==> src/rtl/cnt_serializer_7_3.sv <==
// Count-word to thermometer-frame serializer.
// Each accepted count word c (0..N) becomes one N-bit frame whose bit i is 1 when i < c.
// Frames leave LSB first, one bit per out_valid/out_ready handshake. Words queue in a small
// FIFO so consecutive frames are emitted without bubbles.
//
// Ports:
//   clk        - single clock, rising edge
//   rst        - synchronous active-high reset
//   in_valid   - count word offered
//   in_cnt     - ones-count to expand into one frame
//   in_ready   - FIFO can accept a word this cycle (registered state only)
//   out_valid  - out_bit/out_last are valid
//   out_ready  - downstream accepts the current bit
//   out_bit    - current serial frame bit
//   out_last   - marks bit index N-1 of a frame
//   frame_vec  - thermometer image of the frame being sent (holds after the frame ends)
//   fifo_level - entries held in the FIFO
module cnt_serializer_7_3 #(
  parameter int unsigned CNT_W = 3,
  parameter int unsigned N     = 7,
  parameter int unsigned DEPTH = 4,
  localparam int unsigned LVL_W = $clog2(DEPTH + 1),
  localparam int unsigned PTR_W = $clog2(DEPTH)
) (
  input  logic             clk,
  input  logic             rst,
  input  logic             in_valid,
  input  logic [CNT_W-1:0] in_cnt,
  output logic             in_ready,
  output logic             out_valid,
  input  logic             out_ready,
  output logic             out_bit,
  output logic             out_last,
  output logic [N-1:0]     frame_vec,
  output logic [LVL_W-1:0] fifo_level
);

  localparam logic [CNT_W-1:0] IdxLast = CNT_W'(N - 1);

  typedef enum logic [0:0] {StIdle, StShift} state_e;

  state_e             state_q, state_d;
  logic [CNT_W-1:0]   idx_q, idx_d;
  logic [N-1:0]       frame_q, frame_d;
  logic [CNT_W-1:0]   mem_q [DEPTH];
  logic [PTR_W-1:0]   wr_ptr_q, rd_ptr_q;
  logic [LVL_W-1:0]   level_q, level_d;

  logic             push, pop, beat, last_beat;
  logic [CNT_W-1:0] head;

  // in_ready depends only on the registered level: a full FIFO refuses a word even when a
  // pop happens on the same edge.
  assign in_ready   = (level_q < LVL_W'(DEPTH));
  assign push       = in_valid && in_ready;
  assign head       = mem_q[rd_ptr_q];
  assign beat       = (state_q == StShift) && out_ready;
  assign last_beat  = beat && (idx_q == IdxLast);
  // Pop when idle with data waiting, or on the final accepted beat so the next frame
  // starts on the following cycle without a gap.
  assign pop        = (level_q != '0) && ((state_q == StIdle) || last_beat);
  assign fifo_level = level_q;
  assign frame_vec  = frame_q;

  always_comb begin
    state_d = state_q;
    idx_d   = idx_q;
    frame_d = frame_q;
    if (pop) begin
      state_d = StShift;
      idx_d   = '0;
      for (int unsigned i = 0; i < N; i++) begin
        frame_d[i] = (i < 32'(head));
      end
    end else if (last_beat) begin
      state_d = StIdle;
      idx_d   = '0;
    end else if (beat) begin
      idx_d = idx_q + CNT_W'(1);
    end
  end

  always_comb begin
    level_d = level_q;
    if (push && !pop) begin
      level_d = level_q + LVL_W'(1);
    end else if (pop && !push) begin
      level_d = level_q - LVL_W'(1);
    end
  end

  always_comb begin
    out_valid = 1'b0;
    out_bit   = 1'b0;
    out_last  = 1'b0;
    if (state_q == StShift) begin
      out_valid = 1'b1;
      out_bit   = frame_q[idx_q];
      out_last  = (idx_q == IdxLast);
    end
  end

  always_ff @(posedge clk) begin
    if (rst) begin
      state_q  <= StIdle;
      idx_q    <= '0;
      frame_q  <= '0;
      wr_ptr_q <= '0;
      rd_ptr_q <= '0;
      level_q  <= '0;
    end else begin
      state_q <= state_d;
      idx_q   <= idx_d;
      frame_q <= frame_d;
      level_q <= level_d;
      if (push) begin
        wr_ptr_q <= wr_ptr_q + PTR_W'(1);
      end
      if (pop) begin
        rd_ptr_q <= rd_ptr_q + PTR_W'(1);
      end
    end
  end

  // Storage needs no reset: an entry is only read after it has been written.
  always_ff @(posedge clk) begin
    if (!rst && push) begin
      mem_q[wr_ptr_q] <= in_cnt;
    end
  end

endmodule

==> config.mk <==
export PLATFORM = ihp-sg13g2
export DESIGN_NAME = cnt_serializer_7_3
export DESIGN_NICKNAME = d
export VERILOG_FILES = /design/src/rtl/cnt_serializer_7_3.sv
export SDC_FILE = /design/constraint.sdc
export NUM_CORES = 1
export LEC_CHECK = 0
export ABC_AREA = 1
export BUFFER_PORTS_ARGS = -buffer_cell sg13g2_buf_2
export CORE_MARGIN = 20
export CORE_UTILIZATION = 49
export DETAILED_ROUTE_END_ITERATION = 12
export PLACE_DENSITY_LB_ADDON = 0.15
export SLEW_MARGIN = 10
export SYNTH_ARGS = -nofsm -noshare
export SYNTH_HDL_FRONTEND = slang
export SYNTH_SLANG_ARGS = --single-unit
==> constraint.sdc <==
create_clock -name clk -period 1.4 [get_ports clk]
set_input_delay 0.28 -clock clk [delete_from_list [all_inputs] [get_ports clk]]
set_output_delay 0.28 -clock clk [all_outputs]
set_load 0.01 [all_outputs]
==> results of run 1 <==
## through the flow
| stage | util [%] | instances | hold WS (ns) | cell area (um^2) | total power (uW) |
|---|---|---|---|---|---|
| floorplan | - | 216 | 0.268 | 3120 | 2550 |
| global placement | 60.3 | 239 | 0.279 | 3310 | 2790 |
| detailed placement | 60.3 | 239 | 0.282 | 3310 | 2810 |
| CTS | 62.7 | 248 | 0.239 | 3440 | 3260 |
| global route | 62.7 | 248 | 0.234 | 3440 | 3440 |
| finish | 62.7 | 248 | 0.245 | 3440 | 3230 |
## worst max-delay path by stage
stage / end / from / slack, ns / depth (start not counted)
after floorplan: fifo_level[2] / state_q / 0.24 / 11
after global routing: fifo_level[2] / state_q / 0.08 / 12
final: fifo_level[2] / state_q / 0.19 / 12
after global placement: fifo_level[2] / state_q / 0.20 / 12
after detailed placement: fifo_level[2] / state_q / 0.20 / 12
after CTS: fifo_level[2] / state_q / 0.19 / 12
## power breakdown
group / internal [uW] / total [uW] / switching (uW)
sequential: 1700 / 1870 / 171
combinational: 399 / 927 / 528
clock: 234 / 440 / 205
total: 2330 / 3230 / 904
## area by class of cell
type / instances / area [um^2] / share of cell area, %
Clock buffer: 9 / 131 / 3.80
Inverter: 24 / 140 / 4.07
Multi-Input combinational cell: 125 / 1140 / 33.2
Sequential cell: 32 / 1570 / 45.6
Tie cell: 32 / 232 / 6.76
Timing Repair Buffer: 26 / 225 / 6.55
## worst max-delay path: stages, from the launching register on
cell      delay [ns]
dfrbpq_1        0.25
nand2_2         0.09
nor2_2          0.09
nand2_2         0.07
nand2_2         0.04
nand2_2         0.12
inv_2           0.08
o21ai_1         0.06
nor2b_1         0.08
nor2b_1         0.07
nor2b_2         0.04
nor2b_1         0.07
nor2b_2         0.04
## registers in the layout, indices dropped and copies added (netlist names), named ones only
| register | count |
|---|---|
| state_q | 1 |
| idx_q | 3 |
| mem_q | 12 |
| rd_ptr_q | 2 |
| frame_vec | 7 |
| wr_ptr_q | 2 |
| fifo_level | 3 |
## placed cells by master (no fill, tap or decap), drive strengths merged, types with 5 or more instances in the layout
| master | Yosys | layout |
|---|---|---|
| nor3 | 10 | 10 |
| a21oi | 17 | 17 |
| dfrbpq | 32 | 32 |
| inv | 24 | 24 |
| nor2b | 8 | 8 |
| tiehi | 1 | 32 |
| o21ai | 21 | 21 |
| buf | 3 | 35 |
| nand2 | 32 | 32 |
| nand3 | 5 | 5 |
| nor2 | 19 | 19 |
## per-layer routing
metal   wire [um]  share of wire (%)  GRT usage [%]  vias to the layer above
Metal3       2090                 47           8.72                       15
Metal4         49                1.1              0                        0
Metal1          -                  -              -                      724
Metal2       2310                 52           11.1                      550
Metal5          0                  0              0                        -
## logic make-up (layout without fill, tap and decap cells)
kind of cell / after synthesis / after routing
flops: 32 / 32
simple gates: 77 / 77
buf+inv: 27 / 59
mux: 2 / 2
other cells: 1 / 32
compound gates: 43 / 43
xor+xnor: 3 / 3
## Yosys cell counts
master / count / share of area [%]
xnor2_1: 3 / 1.5
inv_4: 1 / 0.38
nand2_2: 5 / 1.9
a22oi_1: 4 / 1.5
nor2_1: 16 / 4.0
nand2b_1: 1 / 0.31
a21oi_1: 17 / 5.3
nand3b_1: 1 / 0.44
nor3_2: 2 / 1.1
nor2_2: 3 / 1.1
o21ai_1: 21 / 6.6
and2_1: 1 / 0.31
nand2_1: 27 / 6.8
inv_1: 21 / 3.9
nor2b_1: 6 / 1.9
a21o_1: 1 / 0.44
tiehi: 1 / 0.25
inv_2: 2 / 0.50
buf_1: 1 / 0.25
nor2b_2: 2 / 0.88
buf_2: 1 / 0.31
buf_8: 1 / 0.81
nor3_1: 8 / 2.5
dfrbpq_1: 32 / 54
nand3_1: 5 / 1.6
mux2_1: 2 / 1.3
==> results.py, run 1 <==
metrics = {
    "run_status": {
        "status": "finished clean",
    },
    "timing": {
        "max_clock_freq_mhz": 826,
        "worst_slack_ns": 0.189,
        "skew_ns": 0.00467,
        "rsz0062_at_grt": "false",
        "max_slew_margin_pct": 90.7,
        "worst_pin_slew_ns": 0.233,
        "fin_setup_tns_ns": 0,
        "hold_viol_final": 0,
        "setup_viol": 0,
        "final_max_slew_viol_count": 0,
        "drv_fanout": 0,
        "min_period_over_period_pct": 86.5,
        "min_period_ns": 1.21,
    },
    "placement": {
        "place_hpwl_um": 3470,
        "pre_cts_ws_ns": 0.200,
        "portBuffers": 20,
        "gp_congestion": 0.478,
    },
    "power": {
        "power_leakage_uw": 0.143,
        "ir_drop_mv": 11.2,
        "power.density_nw_per_um2": 941,
    },
    "clock_network": {
        "cts_tree": "built",
        "clock_path_buffers": 2,
        "clk_latency_ns": 0.22,
        "cts_root_buffer": "buf_4",
        "h-tree-depth": 3,
        "cts_setup_buffers": 0,
        "ctsResizeCount": 0,
        "clkTransAtPathRegs_ns": 0.04,
        "cts-buffers-inserted": 9,
        "hold_buffers": 0,
        "cts_sinks": 32,
    },
    "grt": {
        "grt_max_degree": 9,
        "grt_usage_pct": 4.89,
        "grt_first_pass_wirelength_um": 7390,
        "antenna_found_initial": 0,
        "grt_pass1_vias": 1339,
        "grt_overflow": 0,
    },
    "route": {
        "wl_um": 4450,
        "drcViolationCount": 0,
        "final_antenna_net_count": 0,
        "wl_per_cell_um": 17.9,
        "drt-vias-per-instance": 5.20,
        "drtIter0Drc": 49,
        "vias": 1289,
        "drtPass1Iterations": 4,
    },
    "die": {
        "placeableCoreArea_um2": 5480,
        "io-pin-count": 21,
        "die_h_um": 117,
        "die_w_um": 117,
        "placementRows": 19,
        "dieArea_um2": 13700,
        "nWellTaps": 0,
        "start_util_pct": 52.8,
    },
    "logic_synthesis": {
        "syn_area_um2": 2900,
        "synthCells": 185,
        "ys_seq_area_share_pct": 54.1,
        "synthMuxAreaShare_pct": 1.25,
        "synth_comb_area_leader": "simple AND/OR/NAND/NOR gates",
        "synth-compound-area-share_pct": 13.8,
        "syn_avg_cell_area_um2": 15.7,
        "synth-seq-cells": 32,
        "synth_warnings": 1,
        "ys_types": 26,
        "synth-xor-area-share_pct": 1.50,
        "synthSimpleGateAreaFrac_pct": 22.8,
    },
    "setup_path": {
        "worst_setup_path_end_kind": "register",
        "r2r-end": "fifo_level[2]",
        "arrival_ns": 1.31,
        "crit_type": "register to register",
        "cp_max_fo": 7,
        "required_ns": 1.50,
        "r2r_cells": 12,
        "r2r_slack_ns": 0.19,
        "reg2reg_from": "state_q",
        "start_kind": "register",
    },
    "job": {
        "drv_cap": 0,
    },
    "worst_hold_path": {
        "min_path_cells": 2,
        "hp-start": "rst",
        "hold_path_class": "input pin to register",
        "holdPathEnd": "wr_ptr_q[0]",
    },
    "layout": {
        "fillerInstances": 293,
        "drive_gt1_share_pct": 17.7,
        "area_delta_synth_final_pct": 18.7,
        "antenna_cells": 0,
        "layout.nets": 257,
    },
}
Note: power is estimated with default switching activity, not from simulation.
==> run 2, diff against run 1 <==
--- a/config.mk
+++ b/config.mk
@@ -9,6 +9,7 @@
 export BUFFER_PORTS_ARGS = -buffer_cell sg13g2_buf_2
 export CORE_MARGIN = 20
 export CORE_UTILIZATION = 49
+export CTS_BUF_LIST = sg13g2_buf_8
 export DETAILED_ROUTE_END_ITERATION = 12
 export PLACE_DENSITY_LB_ADDON = 0.15
 export SLEW_MARGIN = 10
==> run 2 against run 1 <==
  * First-iteration DRC count fell by 8.2%
  * Critical endpoint is now frame_vec[0]
  * Worst hold slack better by 0.044 ns
  * Fmax up 0.34%
  * Routed wire length increased by 1.2%
  * Global-route usage rose by 0.082 points
  * Largest power group unchanged
  * Core utilization rose by 1.5 points
  * Non-clock buffer count unchanged
  * Sequential power hardly changed
==> results.py, run 2 (synthesized netlist as in run 1, its figures left out) <==
metrics = {
    "run_status": {
        "status": "finished clean",
    },
    "power": {
        "power_leakage_uw": 0.142,
        "p_total_uw": 3520,
        "power.density_nw_per_um2": 1000,
        "ir_drop_mv": 11.3,
    },
    "timing": {
        "hold_viol_final": 0,
        "fin_setup_tns_ns": 0,
        "setup_viol": 0,
        "skew_ns": 0.00168,
        "worst_pin_slew_ns": 0.234,
        "rsz0062_at_grt": "false",
        "final_max_slew_viol_count": 0,
        "max_clock_freq_mhz": 829,
        "drv_fanout": 0,
        "min_period_over_period_pct": 86.2,
        "fin_hold_ws_ns": 0.289,
        "max_slew_margin_pct": 90.7,
        "min_period_ns": 1.21,
    },
    "grt": {
        "grt_usage_pct": 4.97,
        "grt_max_degree": 9,
        "grt_pass1_vias": 1345,
        "grt_overflow": 0,
        "grt_first_pass_wirelength_um": 7440,
        "antenna_found_initial": 0,
    },
    "setup_path": {
        "cpPeakStageDelay_ns": 0.26,
        "path_buf_inv": 1,
        "crit_type": "register to register",
        "required_ns": 1.44,
        "path_cells": "buf_1 -> mux2_1 -> a21oi_1 -> nand2_1 -> nor2b_1 -> a21oi_1",
        "start_kind": "register",
        "cpMaxStageDelayCell": "dfrbpq_1",
        "worst_setup_path_end_kind": "register",
        "cp_common_cell": "a21oi_1",
        "path_delay_family": "flip-flops",
        "cp_max_fo": 8,
        "arrival_ns": 1.25,
    },
    "route": {
        "wl_metal2_um": 2340,
        "drcViolationCount": 0,
        "dr_wl_metal4_um": 52,
        "wl_per_cell_um": 18.1,
        "final_antenna_net_count": 0,
        "wl_metal3_um": 2110,
        "top_layer": "Metal4",
        "drt-vias-per-instance": 5.20,
        "drtIter0Drc": 45,
        "wl_um": 4500,
        "drtPass1Iterations": 4,
        "vias": 1290,
    },
    "die": {
        "start_util_pct": 52.8,
        "die_h_um": 117,
        "placeableCoreArea_um2": 5480,
        "dieArea_um2": 13700,
        "die_w_um": 117,
        "io-pin-count": 21,
        "nWellTaps": 0,
        "placementRows": 19,
    },
    "clock_network": {
        "cts_root_buffer": "buf_8",
        "cts_setup_buffers": 0,
        "clkTransAtPathRegs_ns": 0.03,
        "hold_buffers": 0,
        "h-tree-depth": 3,
        "ctsResizeCount": 0,
        "cts-buffers-inserted": 9,
        "cts_tree": "built",
        "clock_path_buffers": 2,
        "cts_sinks": 32,
        "clk_latency_ns": 0.17,
    },
    "layout": {
        "fillerInstances": 284,
        "regMostFlops": "mem_q",
        "largest_reg_flops": 12,
        "area_delta_synth_final_pct": 21.5,
        "layout_common_cells": "32 x dfrbpq_1, 32 x tiehi, 27 x nand2_1, 21 x inv_1, 21 x o21ai_1",
        "layout.nets": 257,
        "drive_gt1_share_pct": 17.7,
        "antenna_cells": 0,
    },
    "placement": {
        "gp_congestion": 0.478,
        "place_hpwl_um": 3470,
        "portBuffers": 20,
    },
    "job": {
        "drv_cap": 0,
    },
    "worst_hold_path": {
        "hold_path_class": "register to register",
    },
}
run 2: cell types whose count changed in the layout (fill, tap and decap cells not counted):
cell   before  now
buf_8       0    9
buf_4       9    0
run 2: through the flow:
stage               cell area [um^2]  instances  setup slack (ns)  utilization [%]
floorplan                       3120        216             0.240                -
global placement                3310        239             0.203             60.3
detailed placement              3310        239             0.200             60.3
CTS                             3520        248             0.186             64.2
global route                    3520        248            0.0810             64.2
finish                          3520        248             0.194             64.2
run 2: report_power, final:
group	total [uW]	internal [uW]	switching, uW
sequential	1870	1700	171
clock	712	470	242
combinational	936	399	537
run 2: worst reg2reg max path, stage by stage (launching register included):
cell,delay [ns]
dfrbpq_1,0.26
buf_1,0.14
mux2_1,0.17
a21oi_1,0.18
nand2_1,0.14
nor2b_1,0.11
a21oi_1,0.08
run 2: worst paths after layout:
kind              cells after the start         from  slack, ns            to
hold reg to reg                       2  mem_q[2][2]       0.29   mem_q[2][2]
setup reg to reg                      6     register       0.19  frame_vec[0]
setup / recovery                      6     register       0.19  frame_vec[0]
hold / removal                        2  mem_q[2][2]       0.29   mem_q[2][2]
run 2: cell type report:
class	count	area, um^2	share of cell area, %
clock buffers	9	212	6.03
inverters	24	140	3.97
multi-input cells	125	1140	32.4
flip-flops and latches	32	1570	44.6
tie cells	32	232	6.60
repair buffers	26	225	6.40
run 2: layer usage:
| metal | track usage (%) | vias up |
|---|---|---|
| Metal3 | 8.87 | 16 |
| Metal4 | 0 | 0 |
| Metal1 | - | 724 |
| Metal2 | 11.3 | 550 |
| Metal5 | 0 | - |
==> run 3, diff against run 2 <==
--- a/config.mk
+++ b/config.mk
@@ -12,6 +12,7 @@
 export CTS_BUF_LIST = sg13g2_buf_8
 export DETAILED_ROUTE_END_ITERATION = 12
 export PLACE_DENSITY_LB_ADDON = 0.15
+export REMOVE_ABC_BUFFERS = 1
 export SLEW_MARGIN = 10
 export SYNTH_ARGS = -nofsm -noshare
 export SYNTH_HDL_FRONTEND = slang
==> run 3 against run 2 <==
  * Flip-flop and latch count unchanged
  * Highest routed layer unchanged
  * Largest cell class unchanged
  * Critical endpoint is now fifo_level[2]
  * Clock skew is essentially flat
  * Critical path type unchanged
  * Clock power increased by 0.6%
  * Register-to-register slack about the same
  * Routed wire length shrank 1.5%
  * Via count fell by 2.9%
  * Core utilization is 0.13 points lower
==> results.py, run 3 (synthesized netlist as in run 1, its figures left out) <==
metrics = {
    "clock_network": {
        "clk_latency_ns": 0.17,
        "ctsResizeCount": 0,
        "cts_tree": "built",
        "cts_sinks": 32,
        "hold_buffers": 0,
        "clkTransAtPathRegs_ns": 0.02,
        "clock_path_buffers": 2,
        "cts-buffers-inserted": 9,
        "h-tree-depth": 3,
        "cts_root_buffer": "buf_8",
        "cts_setup_buffers": 0,
    },
    "die": {
        "placeableCoreArea_um2": 5480,
        "placementRows": 19,
        "die_h_um": 117,
        "dieArea_um2": 13700,
        "die_w_um": 117,
        "io-pin-count": 21,
        "start_util_pct": 52.8,
        "nWellTaps": 0,
    },
    "timing": {
        "min_period_over_period_pct": 86.4,
        "drv_fanout": 0,
        "hold_viol_final": 0,
        "setup_viol": 0,
        "worst_pin_slew_ns": 0.249,
        "max_slew_margin_pct": 90.1,
        "min_period_ns": 1.21,
        "worst_slack_ns": 0.191,
        "fin_setup_tns_ns": 0,
        "max_clock_freq_mhz": 827,
        "final_max_slew_viol_count": 0,
        "skew_ns": 0.00217,
        "rsz0062_at_grt": "false",
    },
    "job": {
        "drv_cap": 0,
    },
    "layout": {
        "drive_gt1_share_pct": 17.8,
        "layout_common_cells": "32 x dfrbpq_1, 32 x tiehi, 27 x nand2_1, 21 x inv_1, 21 x o21ai_1",
        "antenna_cells": 0,
        "area_delta_synth_final_pct": 21.2,
        "final_util_pct": 64.1,
        "largest_reg_flops": 12,
        "regMostFlops": "mem_q",
        "layout.nets": 256,
        "fin_cells": 247,
        "stdcell_area_um2": 3510,
    },
    "power": {
        "power_leakage_uw": 0.140,
        "power.density_nw_per_um2": 993,
        "ir_drop_mv": 6.24,
    },
    "grt": {
        "grt_first_pass_wirelength_um": 7070,
        "grt_usage_pct": 4.77,
        "grt_max_degree": 9,
        "grt_overflow": 0,
        "grt_pass1_vias": 1276,
        "antenna_found_initial": 0,
    },
    "setup_path": {
        "path_delay_family": "simple AND/OR/NAND/NOR gates",
        "cp_max_fo": 7,
        "required_ns": 1.45,
        "crit_type": "register to register",
        "cp_common_cell": "nand2_2",
        "worst_setup_path_end_kind": "register",
        "cpMaxStageDelayCell": "dfrbpq_1",
        "cpPeakStageDelay_ns": 0.25,
        "arrival_ns": 1.26,
        "path_buf_inv": 1,
        "path_cells": "nand2_2 -> nor2_2 -> nand2_2 -> nand2_2 -> nand2_2 -> xnor2_1 -> inv_2 -> nor2b_2 -> nor2b_1 -> nor2b_2",
        "start_kind": "register",
    },
    "route": {
        "drtPass1Iterations": 4,
        "dr_wl_metal4_um": 27,
        "wl_metal3_um": 2120,
        "wl_um": 4430,
        "wl_metal2_um": 2290,
        "drt-vias-per-instance": 5.07,
        "final_antenna_net_count": 0,
        "wl_per_cell_um": 17.9,
        "drtIter0Drc": 19,
        "drcViolationCount": 0,
        "top_layer": "Metal4",
        "vias": 1252,
    },
    "run_status": {
        "status": "finished clean",
    },
    "placement": {
        "place_hpwl_um": 3390,
        "gp_congestion": 0.474,
        "postPlaceCellArea_um2": 3300,
        "placed_cells": 238,
        "portBuffers": 20,
        "pre_cts_ws_ns": 0.203,
    },
    "worst_hold_path": {
        "hold_path_class": "register to register",
    },
}
==> run 3: cell count changes in the layout (fill, tap and decap cells not counted), sizes merged <==
cell,delta
buf,-1
==> run 3: worst register-to-register path: cells and delay by family (launching register included) <==
family                 cells  stage delay [ns]
AND/OR/NAND/NOR            8             0.63
flip-flops                 1             0.25
XOR/XNOR                   1             0.15
buffers and inverters      1             0.08
==> run 3: metrics by stage <==
stage | hold slack (ns) | power, uW
2_1_floorplan | 0.268 | 2500
3_3_place_gp | 0.278 | 2780
3_5_place_dp | 0.282 | 2790
4_1_cts | 0.289 | 3520
5_1_grt | 0.305 | 3680
6_report | 0.286 | 3490
==> run 3: area by class of cell <==
cell class / count / area (um^2)
clock buffers: 9 / 212
fillers: 295 / 1970
inverters: 24 / 140
multi-input cells: 125 / 1140
flip-flops and latches: 32 / 1570
tie cells: 32 / 232
repair buffers: 25 / 218
==> run 3: path summary, 6_finish.rpt <==
path / start / to / cells past startpoint / slack, ns
worst max register to register: state_q / fifo_level[2] / 10 / 0.19
worst min-delay path: mem_q[1][1] / mem_q[1][1] / 2 / 0.29
worst max-delay path: state_q / fifo_level[2] / 10 / 0.19
worst min register to register: mem_q[1][1] / mem_q[1][1] / 2 / 0.29
==> run 3: power breakdown <==
| part | total, uW | switching [uW] | internal [uW] |
|---|---|---|---|
| clock network | 716 | 246 | 470 |
| logic | 918 | 526 | 392 |
| registers | 1850 | 153 | 1700 |
| total | 3490 | 925 | 2560 |
==> run 3: metal layers <==
layer / track usage, % / vias to the layer above
Metal1: - / 722
Metal5: 0 / -
Metal4: 0 / 0
Metal2: 11.0 / 524
Metal3: 8.38 / 6
